## src/rtl/rotate_sequencer.sv

```systemverilog
// Sequencer that loads a 4-bit pattern downstream, then issues rate-divided
// step enables with direction/shift-mode controls; every output is registered.
module rotate_sequencer #(
   parameter int RATE_W = 8,
   parameter int CNT_W  = 4
) (
   input  logic              clk,
   input  logic              reset_p,
   input  logic              start,
   input  logic              stop,
   input  logic [3:0]        pattern,
   input  logic [RATE_W-1:0] rate,
   input  logic              dir,
   input  logic              arith,
   input  logic [CNT_W-1:0]  steps,
   output logic [3:0]        data_out,
   output logic              loadn,
   output logic              rotate_right,
   output logic              ls_right,
   output logic              step_en,
   output logic              busy,
   output logic              done
);

   typedef enum logic [1:0] {IDLE, LOAD, RUN, DONE} state_t;

   localparam logic [RATE_W-1:0] RATE_ONE = 1;
   localparam logic [CNT_W-1:0]  CNT_ONE  = 1;

   state_t            state, state_nxt;
   logic [RATE_W-1:0] div, div_nxt;
   logic [RATE_W-1:0] rate_q, rate_nxt;
   logic [CNT_W-1:0]  cnt, cnt_nxt;
   logic [CNT_W-1:0]  steps_q, steps_nxt;
   logic              dir_q, dir_nxt;
   logic              arith_q, arith_nxt;
   logic [3:0]        pat_nxt;
   logic              step_nxt;

   always_comb begin
      state_nxt = state;
      div_nxt   = div;
      cnt_nxt   = cnt;
      rate_nxt  = rate_q;
      steps_nxt = steps_q;
      dir_nxt   = dir_q;
      arith_nxt = arith_q;
      pat_nxt   = data_out;
      case (state)
         IDLE: begin
            if (start) begin
               state_nxt = LOAD;
               pat_nxt   = pattern;
               rate_nxt  = rate;
               steps_nxt = steps;
               dir_nxt   = dir;
               arith_nxt = arith;
            end
         end
         LOAD: begin
            div_nxt   = '0;
            cnt_nxt   = '0;
            state_nxt = RUN;
         end
         RUN: begin
            // stop wins over a step that would otherwise be issued next cycle
            if (stop) begin
               state_nxt = IDLE;
            end else if (div == rate_q) begin
               div_nxt = '0;
               cnt_nxt = cnt + CNT_ONE;
               if (steps_q != '0 && cnt_nxt == steps_q)
                  state_nxt = DONE;
            end else begin
               div_nxt = div + RATE_ONE;
            end
         end
         DONE:    state_nxt = IDLE;
         default: state_nxt = IDLE;
      endcase
      // outputs are registered, so they are decoded from next-cycle state
      step_nxt = (state_nxt == LOAD) || (state_nxt == RUN && div_nxt == rate_nxt);
   end

   always_ff @(posedge clk) begin
      if (reset_p) begin
         state        <= IDLE;
         div          <= '0;
         cnt          <= '0;
         rate_q       <= '0;
         steps_q      <= '0;
         dir_q        <= 1'b0;
         arith_q      <= 1'b0;
         data_out     <= '0;
         loadn        <= 1'b1;
         rotate_right <= 1'b0;
         ls_right     <= 1'b0;
         step_en      <= 1'b0;
         busy         <= 1'b0;
         done         <= 1'b0;
      end else begin
         state        <= state_nxt;
         div          <= div_nxt;
         cnt          <= cnt_nxt;
         rate_q       <= rate_nxt;
         steps_q      <= steps_nxt;
         dir_q        <= dir_nxt;
         arith_q      <= arith_nxt;
         data_out     <= pat_nxt;
         loadn        <= (state_nxt != LOAD);
         rotate_right <= (state_nxt != IDLE) && dir_nxt;
         ls_right     <= (state_nxt != IDLE) && arith_nxt;
         step_en      <= step_nxt;
         busy         <= (state_nxt != IDLE);
         done         <= (state_nxt == DONE);
      end
   end

endmodule

```

## config.mk

```make
export PLATFORM = ihp-sg13g2
export DESIGN_NAME = rotate_sequencer
export DESIGN_NICKNAME = d
export VERILOG_FILES = /design/src/rtl/rotate_sequencer.sv
export SDC_FILE = /design/constraint.sdc
export NUM_CORES = 1
export LEC_CHECK = 0
export BUFFER_PORTS_ARGS = -buffer_cell sg13g2_buf_2
export CAP_MARGIN = 10
export CORE_UTILIZATION = 35
export CTS_BUF_LIST = sg13g2_buf_4 sg13g2_buf_8
export CTS_CLUSTER_SIZE = 4
export DETAILED_ROUTE_END_ITERATION = 8
export PLACE_DENSITY = 0.52
export SLEW_MARGIN = 0
export SYNTH_ARGS = -nofsm -noshare
export SYNTH_HDL_FRONTEND = slang
export SYNTH_SLANG_ARGS = --single-unit
```

## constraint.sdc

```tcl
create_clock -name clk -period 4 [get_ports clk]
set_input_delay 0.2 -clock clk [delete_from_list [all_inputs] [get_ports clk]]
set_output_delay 0.2 -clock clk [all_outputs]
set_load 0.02 [all_outputs]
```

==> reports/metrics.yaml, run 1 <==
status: "completed"
root_buffer: "buf_4"
max_stage_delay_ns: 0.42
die_y_um: 142
holdPathEnd: "rate_q[7]$_SDFF_PP0_"
utilization_pct: 43.3
gr-total-overflow: 0
r2r_cells: 7
hold_start: "reset_p"
core_sq_um: 10800
drt_iter0_markers: 60
drv_cap: 0
setup_tns_ns: 0
clkSlewWorstSetupHoldPaths_ns: 0.04
layout-drive-gt1-share_pct: 12.9
yosys-top-cells-count: "dfrbpq_1, nand2_1, nor2_1, a21oi_1"
grt_start_max_net_pins: 9
setup_viol: 0
crit_type: "flip-flop to flip-flop"
yosys-top-cells-area: "dfrbpq_1, nand2_1, xor2_1"
syn_area_per_cell_sq_um: 15.8
clock_path_buffers: 2
synthDistinctLibCells: 30
cp.required_ns: 4.10
final_max_slew_viol_count: 0
min_path_cells: 2
finalHoldViolCount: 0
cts_tree: "built"
grt_antenna_before_repair: 0
synth_top_area_cell: "dfrbpq_1"
syn_inst: 252
end_kind: "flip-flop"
tightest_slew_ns: 0.374
critPathMaxFanout: 8
crit_arrival_ns: 1.87
synthFlopType: "dfrbpq_1"
slowest_stage: "nand4_1"
leakagePower_nw: 393
r2r_setup_slack_ns: 2.23
nFillCells: 703
antenna_cells: 0
min-delay-path-class: "input port to flip-flop"
fin_nets: 355
num_tap_cells: 0
grt_pass1_wl_um: 12300
cts_resized: 0
clock.fmax_ghz: 0.565
fp.dieW_um: 142
vias: 1858
htreeDepth: 3
hpwl_um: 5820
pre_cts_ws_ns: 2.25
die_area_sq_um: 20100
synth_top_area_share_pct: 46.8
fin_worst_skew_ns: 0.00454
clock_latency_ns: 0.23
ys_ff_latch: 38
vdd_drop_max_mv: 3.44
gp_congestion: 0.495
placementRows: 27
syn2layout_area_growth_pct: 17.7
synth.most_common_cell: "dfrbpq_1"
holdBufCountCts: 0
path_cells: "xor2_1, nor4_2, nand4_1, o21ai_1, xor2_1, nand4_1, o21ai_1"
rsz0062_at_grt: "no"
numPortBuffers: 31
p_per_area_nw_per_um2: 169
wl_um: 7500
ant_nets: 0
ys.warnings.count: 1
cts-buffers-inserted: 9
holdWs_ns: 0.137
cts.sinks: 38
r2r-start: "div[3]$_SDFF_PP0_"
fin_crit_sh_pct: 44.2
postCtsSetupRepairBufs: 0
start_util_pct: 36.8
seq_area_frac_synth_pct: 46.8
vias_per_cell: 5.58
relSlewSlack_pct: 85.1
syn_area_sq_um: 3980
first_global_vias: 2030
period_needed_ns: 1.77
dr.pass1.iters: 4
startpoint_type: "flip-flop"
grt.total_usage_pct: 5.51
r2r_end: "step_en$_SDFF_PP0_"
io_pins: 32
drcViolationCount: 0
drv_fanout: 0
wire_per_inst_um: 22.5
startpoint: "div[3]$_SDFF_PP0_"
fin_ws_ns: 2.23
-- per-stage QoR --
stage	cell area (sq um)	instances	power, W
6_report	4680	333	0.000791
5_1_grt	4680	333	0.000827
4_1_cts	4680	333	0.000801
3_5_place_dp	4540	322	0.000625
3_3_place_gp	4540	322	0.000625
2_1_floorplan	4250	289	0.000598
-- metal layers --
metal / up-vias / GRT usage [%] / wire length (um)
Metal5: - / 0 / 0
Metal4: 0 / 0 / 69
Metal3: 14 / 9.48 / 3470
Metal2: 828 / 12.9 / 3960
Metal1: 1016 / - / -
-- cell families after synthesis --
group | share of synthesized area (%)
other cells | 0.182
compound gates | 10.4
buf+inv | 3.74
mux | 4.60
xor+xnor | 6.93
simple gates | 27.3
flops | 46.8
-- where the power goes --
group | internal [W] | switching, W
clock network | 0.0000839 | 0.0000879
logic | 0.0000343 | 0.0000464
registers | 0.000532 | 0.00000690
-- cell type report --
class | count | area, sq um | share of cell area [%]
clock buffer | 9 | 131 | 2.79
sequential | 38 | 1860 | 39.7
multi-input combinational | 190 | 1960 | 41.9
tie | 38 | 276 | 5.89
clock inverter | 2 | 10.9 | 0.232
timing repair buffer | 45 | 383 | 8.17
inverter | 11 | 59.9 | 1.28
-- cell usage in the layout, fill, tap and decap left out, types with 3 or more instances in the layout --
cell type / synthesis / final
o21ai_1: 10 / 10
inv_1: 11 / 13
or4_1: 4 / 4
a21oi_1: 18 / 18
buf_2: 1 / 31
a221oi_1: 5 / 5
and2_1: 8 / 8
nand2b_1: 3 / 3
nor2_1: 21 / 21
nand2_1: 35 / 35
dfrbpq_1: 38 / 38
xor2_1: 14 / 14
tiehi: 1 / 38
nor2b_1: 14 / 14
a22oi_1: 7 / 7
buf_4: 0 / 9
nand3b_1: 6 / 6
mux2_1: 9 / 9
buf_1: 11 / 14
nand4_1: 4 / 4
nor4_1: 3 / 3
xnor2_1: 5 / 5
nor3_1: 11 / 11
nand3_1: 3 / 3
-- state kept, by name, indices dropped and copies added (netlist names) --
signal        count
arith_q           1
busy              1
cnt               4
data_out          4
dir_q             1
div               8
done              1
loadn             1
ls_right          1
rate_q            8
rotate_right      1
state             2
step_en           1
steps_q           4
-- worst max path at each step --
stage                                     to  cells after the start
after floorplan           step_en$_SDFF_PP0_                      7
after global placement    step_en$_SDFF_PP0_                      8
after detailed placement  step_en$_SDFF_PP0_                      7
after CTS                 step_en$_SDFF_PP0_                      7
after global routing      step_en$_SDFF_PP0_                      7
final                     step_en$_SDFF_PP0_                      7
-- critical path: cells and delay by family, from the launching register on --
kind	cells	cell delay (ns)
simple gates	3	0.86
flops	1	0.23
xor+xnor	2	0.28
compound gates	2	0.27
Power figures use the tool's default switching activity.
==> run 2, diff against run 1 <==
==> constraint.sdc (replaced) <==
create_clock -name clk -period 1.85 [get_ports clk]
set_input_delay 0.0925 -clock clk [delete_from_list [all_inputs] [get_ports clk]]
set_output_delay 0.0925 -clock clk [all_outputs]
set_load 0.02 [all_outputs]
==> run 2 against run 1 <==
Combinational power up 120%. Setup slack got worse by 2.1 ns. Clock-buffer cell count did not move. Critical path type unchanged. Sequential power up 120%. Wire length shrank 0.36%.
==> reports/metrics.yaml, run 2 (synthesized netlist as in run 1, its figures left out) <==
status: "completed"
drv_fanout: 0  # unchanged
grt-busiest-layer: "Metal2"
fp.dieW_um: 142  # unchanged
grt_start_max_net_pins: 9  # unchanged
grt_util_metal3_pct: 9.12  # -0.36 points
largestRegisters: "div x8, rate_q x8"
setup_viol: 0  # unchanged
slowest_stage: "nor4_2"
fin_worst_skew_ns: 0.00883  # +0.00429 ns
layout-drive-gt1-share_pct: 12.8  # -0.15 points
gp_congestion: 0.499  # +0.83%
drcViolationCount: 0  # unchanged
fin_crit_sh_pct: 92.8  # +49 points
finalHoldViolCount: 0  # unchanged
final_max_slew_viol_count: 0  # unchanged
vdd_drop_max_mv: 3.44  # about the same
hold_start: "steps[3]"
clock.fmax_ghz: 0.583  # +3.1%
cts.sinks: 38  # unchanged
nFillCells: 696  # -1.0%
grt_pass1_wl_um: 12000  # -2.7%
cts_resized: 0  # unchanged
antenna_cells: 0  # unchanged
r2r-start: "div[4]$_SDFF_PP0_"
wl_um: 7470  # -0.36%
hpwl_um: 5840  # +0.35%
gr-total-overflow: 0  # unchanged
startpoint_type: "flip-flop"
critPathBufInv: 0  # unchanged
wire_per_inst_um: 22.2  # -1.5%
max_stage_delay_ns: 0.32  # -0.10 ns
postCtsSetupRepairBufs: 0  # unchanged
cp.required_ns: 1.94  # -2.16 ns
first_global_vias: 1935  # -4.7%
holdBufCountCts: 0  # unchanged
path_cells: "xor2_1, nor4_2, and4_1, o21ai_1, a221oi_1, nand4_1, o21ai_1"
grt.total_usage_pct: 5.38  # -0.13 points
die_y_um: 142  # unchanged
die_area_sq_um: 20100  # unchanged
metal2_usage_pct: 12.8  # -0.12 points
drt_iter0_markers: 67  # +12%
startpoint: "div[4]$_SDFF_PP0_"
crit_arrival_ns: 1.81  # -0.06 ns
vias_per_cell: 5.35  # -4.1%
clock_latency_ns: 0.23  # about the same
p_total_w: 0.00171  # +120%
htreeDepth: 3  # unchanged
period_needed_ns: 1.72  # -0.0534 ns
core_sq_um: 10800  # unchanged
drv_cap: 0  # unchanged
end_kind: "flip-flop"
num_tap_cells: 0  # unchanged
relSlewSlack_pct: 86.7  # +1.6 points
ant_nets: 0  # unchanged
numPortBuffers: 31  # unchanged
cp_common_cell: "o21ai_1"
clock_path_buffers: 2  # unchanged
grt_use_metal4_pct: 0  # unchanged
rsz0062_at_grt: "no"
io_pins: 32  # unchanged
tightest_slew_ns: 0.334  # -0.0408 ns
vias: 1804  # -2.9%
cts_tree: "built"
cpLargestDelayFamily: "simple AND/OR/NAND/NOR gates"
start_util_pct: 36.8  # unchanged
cts-buffers-inserted: 9  # unchanged
crit_type: "flip-flop to flip-flop"
critPathMaxFanout: 7  # -1
layout_common_cells: "dfrbpq_1, tiehi, nand2_1, buf_2, nor2_1"
syn2layout_area_growth_pct: 18.4
leakagePower_nw: 393  # -0.19%
min-delay-path-class: "input port to flip-flop"
placementRows: 27  # unchanged
clkSlewWorstSetupHoldPaths_ns: 0.05  # about the same
setup_tns_ns: 0  # unchanged
fin_nets: 359  # +1.1%
dr.pass1.iters: 4  # unchanged
grt_antenna_before_repair: 0  # unchanged
root_buffer: "buf_4"
p_per_area_nw_per_um2: 363  # +110%
==> run 2: cell count changes in the layout (fill, tap and decap cells not counted), sizes merged <==
cell  change
buf       +4
==> run 2: cell type report <==
class	instances	area [sq um]	area share (%)
sequential	38	1860	39.5
tie	38	276	5.85
timing repair buffer	49	412	8.74
inverter	11	59.9	1.27
multi-input combinational	190	1960	41.6
clock buffer	9	131	2.77
clock inverter	2	10.9	0.231
==> run 2: worst paths after layout <==
check	endpoint	cells after the start	slack (ns)
worst max register to register	step_en$_SDFF_PP0_	7	0.13
worst max-delay path	step_en$_SDFF_PP0_	7	0.13
worst min register to register	data_out[0]$_SDFFE_PP0P_	2	0.30
worst min-delay path	steps_q[3]$_SDFFE_PP0P_	3	0.04
==> run 2: where the power goes <==
| part | internal, W | switching (W) |
|---|---|---|
| Sequential | 0.00115 | 0.0000148 |
| Clock | 0.000181 | 0.000189 |
| Combinational | 0.0000757 | 0.0000998 |
| Total | 0.00141 | 0.000303 |
==> run 2: worst reg2reg max path, stage by stage, from the launching register on <==
cell      delay (ns)
dfrbpq_1        0.23
xor2_1          0.14
nor4_2          0.32
and4_1          0.31
o21ai_1         0.09
a221oi_1        0.23
nand4_1         0.16
o21ai_1         0.10
==> run 2: per-stage QoR <==
step | instances | cell area, sq um | hold WS (ns) | util (%) | setup slack, ns
2_1_floorplan | 289 | 4250 | 0.198 | - | 0.411
3_3_place_gp | 326 | 4570 | 0.264 | 42.2 | 0.164
3_5_place_dp | 326 | 4570 | 0.270 | 42.2 | 0.169
4_1_cts | 337 | 4710 | 0.0264 | 43.5 | 0.143
5_1_grt | 337 | 4710 | 0.0177 | 43.5 | 0.0157
6_report | 337 | 4710 | 0.0397 | 43.5 | 0.134
==> run 2: layer usage <==
metal	wire length (um)	part of all wire (%)
Metal2	4020	54
Metal3	3400	46
Metal4	50	0.67
Metal5	0	0
==> run 3, diff against run 2 <==
--- a/config.mk
+++ b/config.mk
@@ -7,12 +7,12 @@
 export LEC_CHECK = 0
 export BUFFER_PORTS_ARGS = -buffer_cell sg13g2_buf_2
 export CAP_MARGIN = 10
-export CORE_UTILIZATION = 35
+export CORE_UTILIZATION = 59
 export CTS_BUF_LIST = sg13g2_buf_4 sg13g2_buf_8
 export CTS_CLUSTER_SIZE = 4
 export DETAILED_ROUTE_END_ITERATION = 8
-export PLACE_DENSITY = 0.52
-export SLEW_MARGIN = 0
+export PLACE_DENSITY = 0.82
+export SLEW_MARGIN = 20
 export SYNTH_ARGS = -nofsm -noshare
 export SYNTH_HDL_FRONTEND = slang
 export SYNTH_SLANG_ARGS = --single-unit
==> run 3 against run 2 <==
Combinational power about the same. Clock power about the same. Sequential cell count unchanged. Register-to-register slack improved by 0.09 ns. Clock skew decreased by 0.0024 ns. Clock-buffer cell count unchanged. Critical path type unchanged. Critical endpoint unchanged. Largest cell class unchanged. Highest routed layer unchanged.
==> reports/metrics.yaml, run 3 (synthesized netlist as in run 1, its figures left out) <==
status: "completed"
gr-total-overflow: 0  # unchanged
drv_fanout: 0  # unchanged
dr_wl_metal3_um: 3260  # -4.2%
clock_latency_ns: 0.22  # about the same
numPortBuffers: 31  # unchanged
relSlewSlack_pct: 86.7  # about the same
pre_cts_ws_ns: 0.148  # -0.0210 ns
tightest_slew_ns: 0.333  # -0.000574 ns
cts.sinks: 38  # unchanged
die_y_um: 117  # -17%
rsz0062_at_grt: "no"
cts-buffers-inserted: 9  # unchanged
setup_viol: 0  # unchanged
fin_crit_sh_pct: 87.7  # -5.1 points
layout_common_cells: "dfrbpq_1, tiehi, nand2_1, buf_2, nor2_1"
wl_um: 7050  # -5.7%
drcViolationCount: 0  # unchanged
drt_iter0_markers: 78  # +16%
first_global_vias: 1982  # +2.4%
leakagePower_nw: 130  # -67%
htreeDepth: 3  # unchanged
cts_resized: 0  # unchanged
hpwl_um: 5580  # -4.4%
grt_pass1_wl_um: 11600  # -3.1%
grt_antenna_before_repair: 0  # unchanged
finalHoldViolCount: 0  # unchanged
grt.total_usage_pct: 7.54  # +2.2 points
gp_congestion: 0.493  # -1.3%
crit_arrival_ns: 1.72  # -0.09 ns
fin_ws_ns: 0.228  # +0.0943 ns
die_area_sq_um: 13700  # -32%
start_util_pct: 61.5  # +25 points
num_tap_cells: 0  # unchanged
grt_start_max_net_pins: 9  # unchanged
dr.pass1.iters: 4  # unchanged
dr_wl_metal4_um: 265  # +430%
final_max_slew_viol_count: 0  # unchanged
layout-drive-gt1-share_pct: 13.1  # +0.30 points
wire_per_inst_um: 20.9  # -5.7%
cp.required_ns: 1.94  # about the same
setup_tns_ns: 0  # unchanged
syn2layout_area_growth_pct: 18.6
largestRegisters: "div x8, rate_q x8"
vias: 1875  # +3.9%
startpoint_type: "flip-flop"
vdd_drop_max_mv: 3.33  # -3.1%
clkSlewWorstSetupHoldPaths_ns: 0.04  # about the same
fin_worst_skew_ns: 0.00643  # -0.00241 ns
core_sq_um: 6480  # -40%
period_needed_ns: 1.62  # -0.0943 ns
crit_type: "flip-flop to flip-flop"
r2r_setup_slack_ns: 0.23  # +0.09 ns
cts_tree: "built"
fin_nets: 359  # unchanged
clock.fmax_ghz: 0.617  # +5.8%
drv_cap: 0  # unchanged
critPathMaxFanout: 8  # +1
fp.dieW_um: 117  # -17%
end_kind: "flip-flop"
p_per_area_nw_per_um2: 362  # -0.34%
vias_per_cell: 5.56  # +3.9%
ant_nets: 0  # unchanged
clock_path_buffers: 2  # unchanged
placementRows: 21  # -22%
root_buffer: "buf_4"
antenna_cells: 0  # unchanged
min-delay-path-class: "input port to flip-flop"
wl_metal2_um: 3520  # -12%
io_pins: 32  # unchanged
## run 3: timing repair
action                                  CTS  global route
endpoints found under the setup margin    0             1
hold buffers                              0             0
setup buffers                             0             3
## run 3: per-layer routing
layer | vias up | global-route usage, % | part of all wire [%]
Metal1 | 1031 | - | -
Metal2 | 791 | 17.8 | 50
Metal3 | 53 | 12.7 | 46
Metal4 | 0 | 0.313 | 3.8
Metal5 | - | 0 | 0
## run 3: cell type report
cell class | count | area (sq um)
Sequential cell | 38 | 1860
Fill cell | 310 | 1760
Clock buffer | 9 | 131
Tie cell | 38 | 276
Clock inverter | 2 | 10.9
Multi-Input combinational cell | 190 | 1960
Inverter | 11 | 59.9
Timing Repair Buffer | 49 | 419
## run 3: per-stage QoR
step           area [sq um]  utilization [%]  hold WS, ns  cells  total power, W
4_1_cts                4690             72.4       0.0306    334         0.00171
6_report               4720             72.9       0.0365    337         0.00171
3_3_place_gp           4550             70.3        0.263    323         0.00135
5_1_grt                4720             72.9       0.0234    337         0.00177
3_5_place_dp           4550             70.3        0.270    323         0.00135
2_1_floorplan          4250                -        0.198    289         0.00129
## run 3: critical path, cell delays in order, from the launching register on
cell and delay (ns):
dfrbpq_1 0.23, xor2_1 0.13, nor4_2 0.32, and4_1 0.28, o21ai_1 0.09, a221oi_1 0.20
nand4_1 0.15, o21ai_1 0.09
## run 3: worst paths after layout
path / start / endpoint / cells after the start
setup / recovery: div[4]$_SDFF_PP0_ / step_en$_SDFF_PP0_ / 7
setup reg to reg: div[4]$_SDFF_PP0_ / step_en$_SDFF_PP0_ / 7
hold / removal: steps[1] / steps_q[1]$_SDFFE_PP0P_ / 3
hold reg to reg: data_out[1]$_SDFFE_PP0P_ / data_out[1]$_SDFFE_PP0P_ / 2
## run 3: report_power, final
part / total, W / internal [W] / switching (W)
Combinational: 0.000174 / 0.0000742 / 0.000100
Clock: 0.000367 / 0.000181 / 0.000186
Sequential: 0.00117 / 0.00115 / 0.0000162
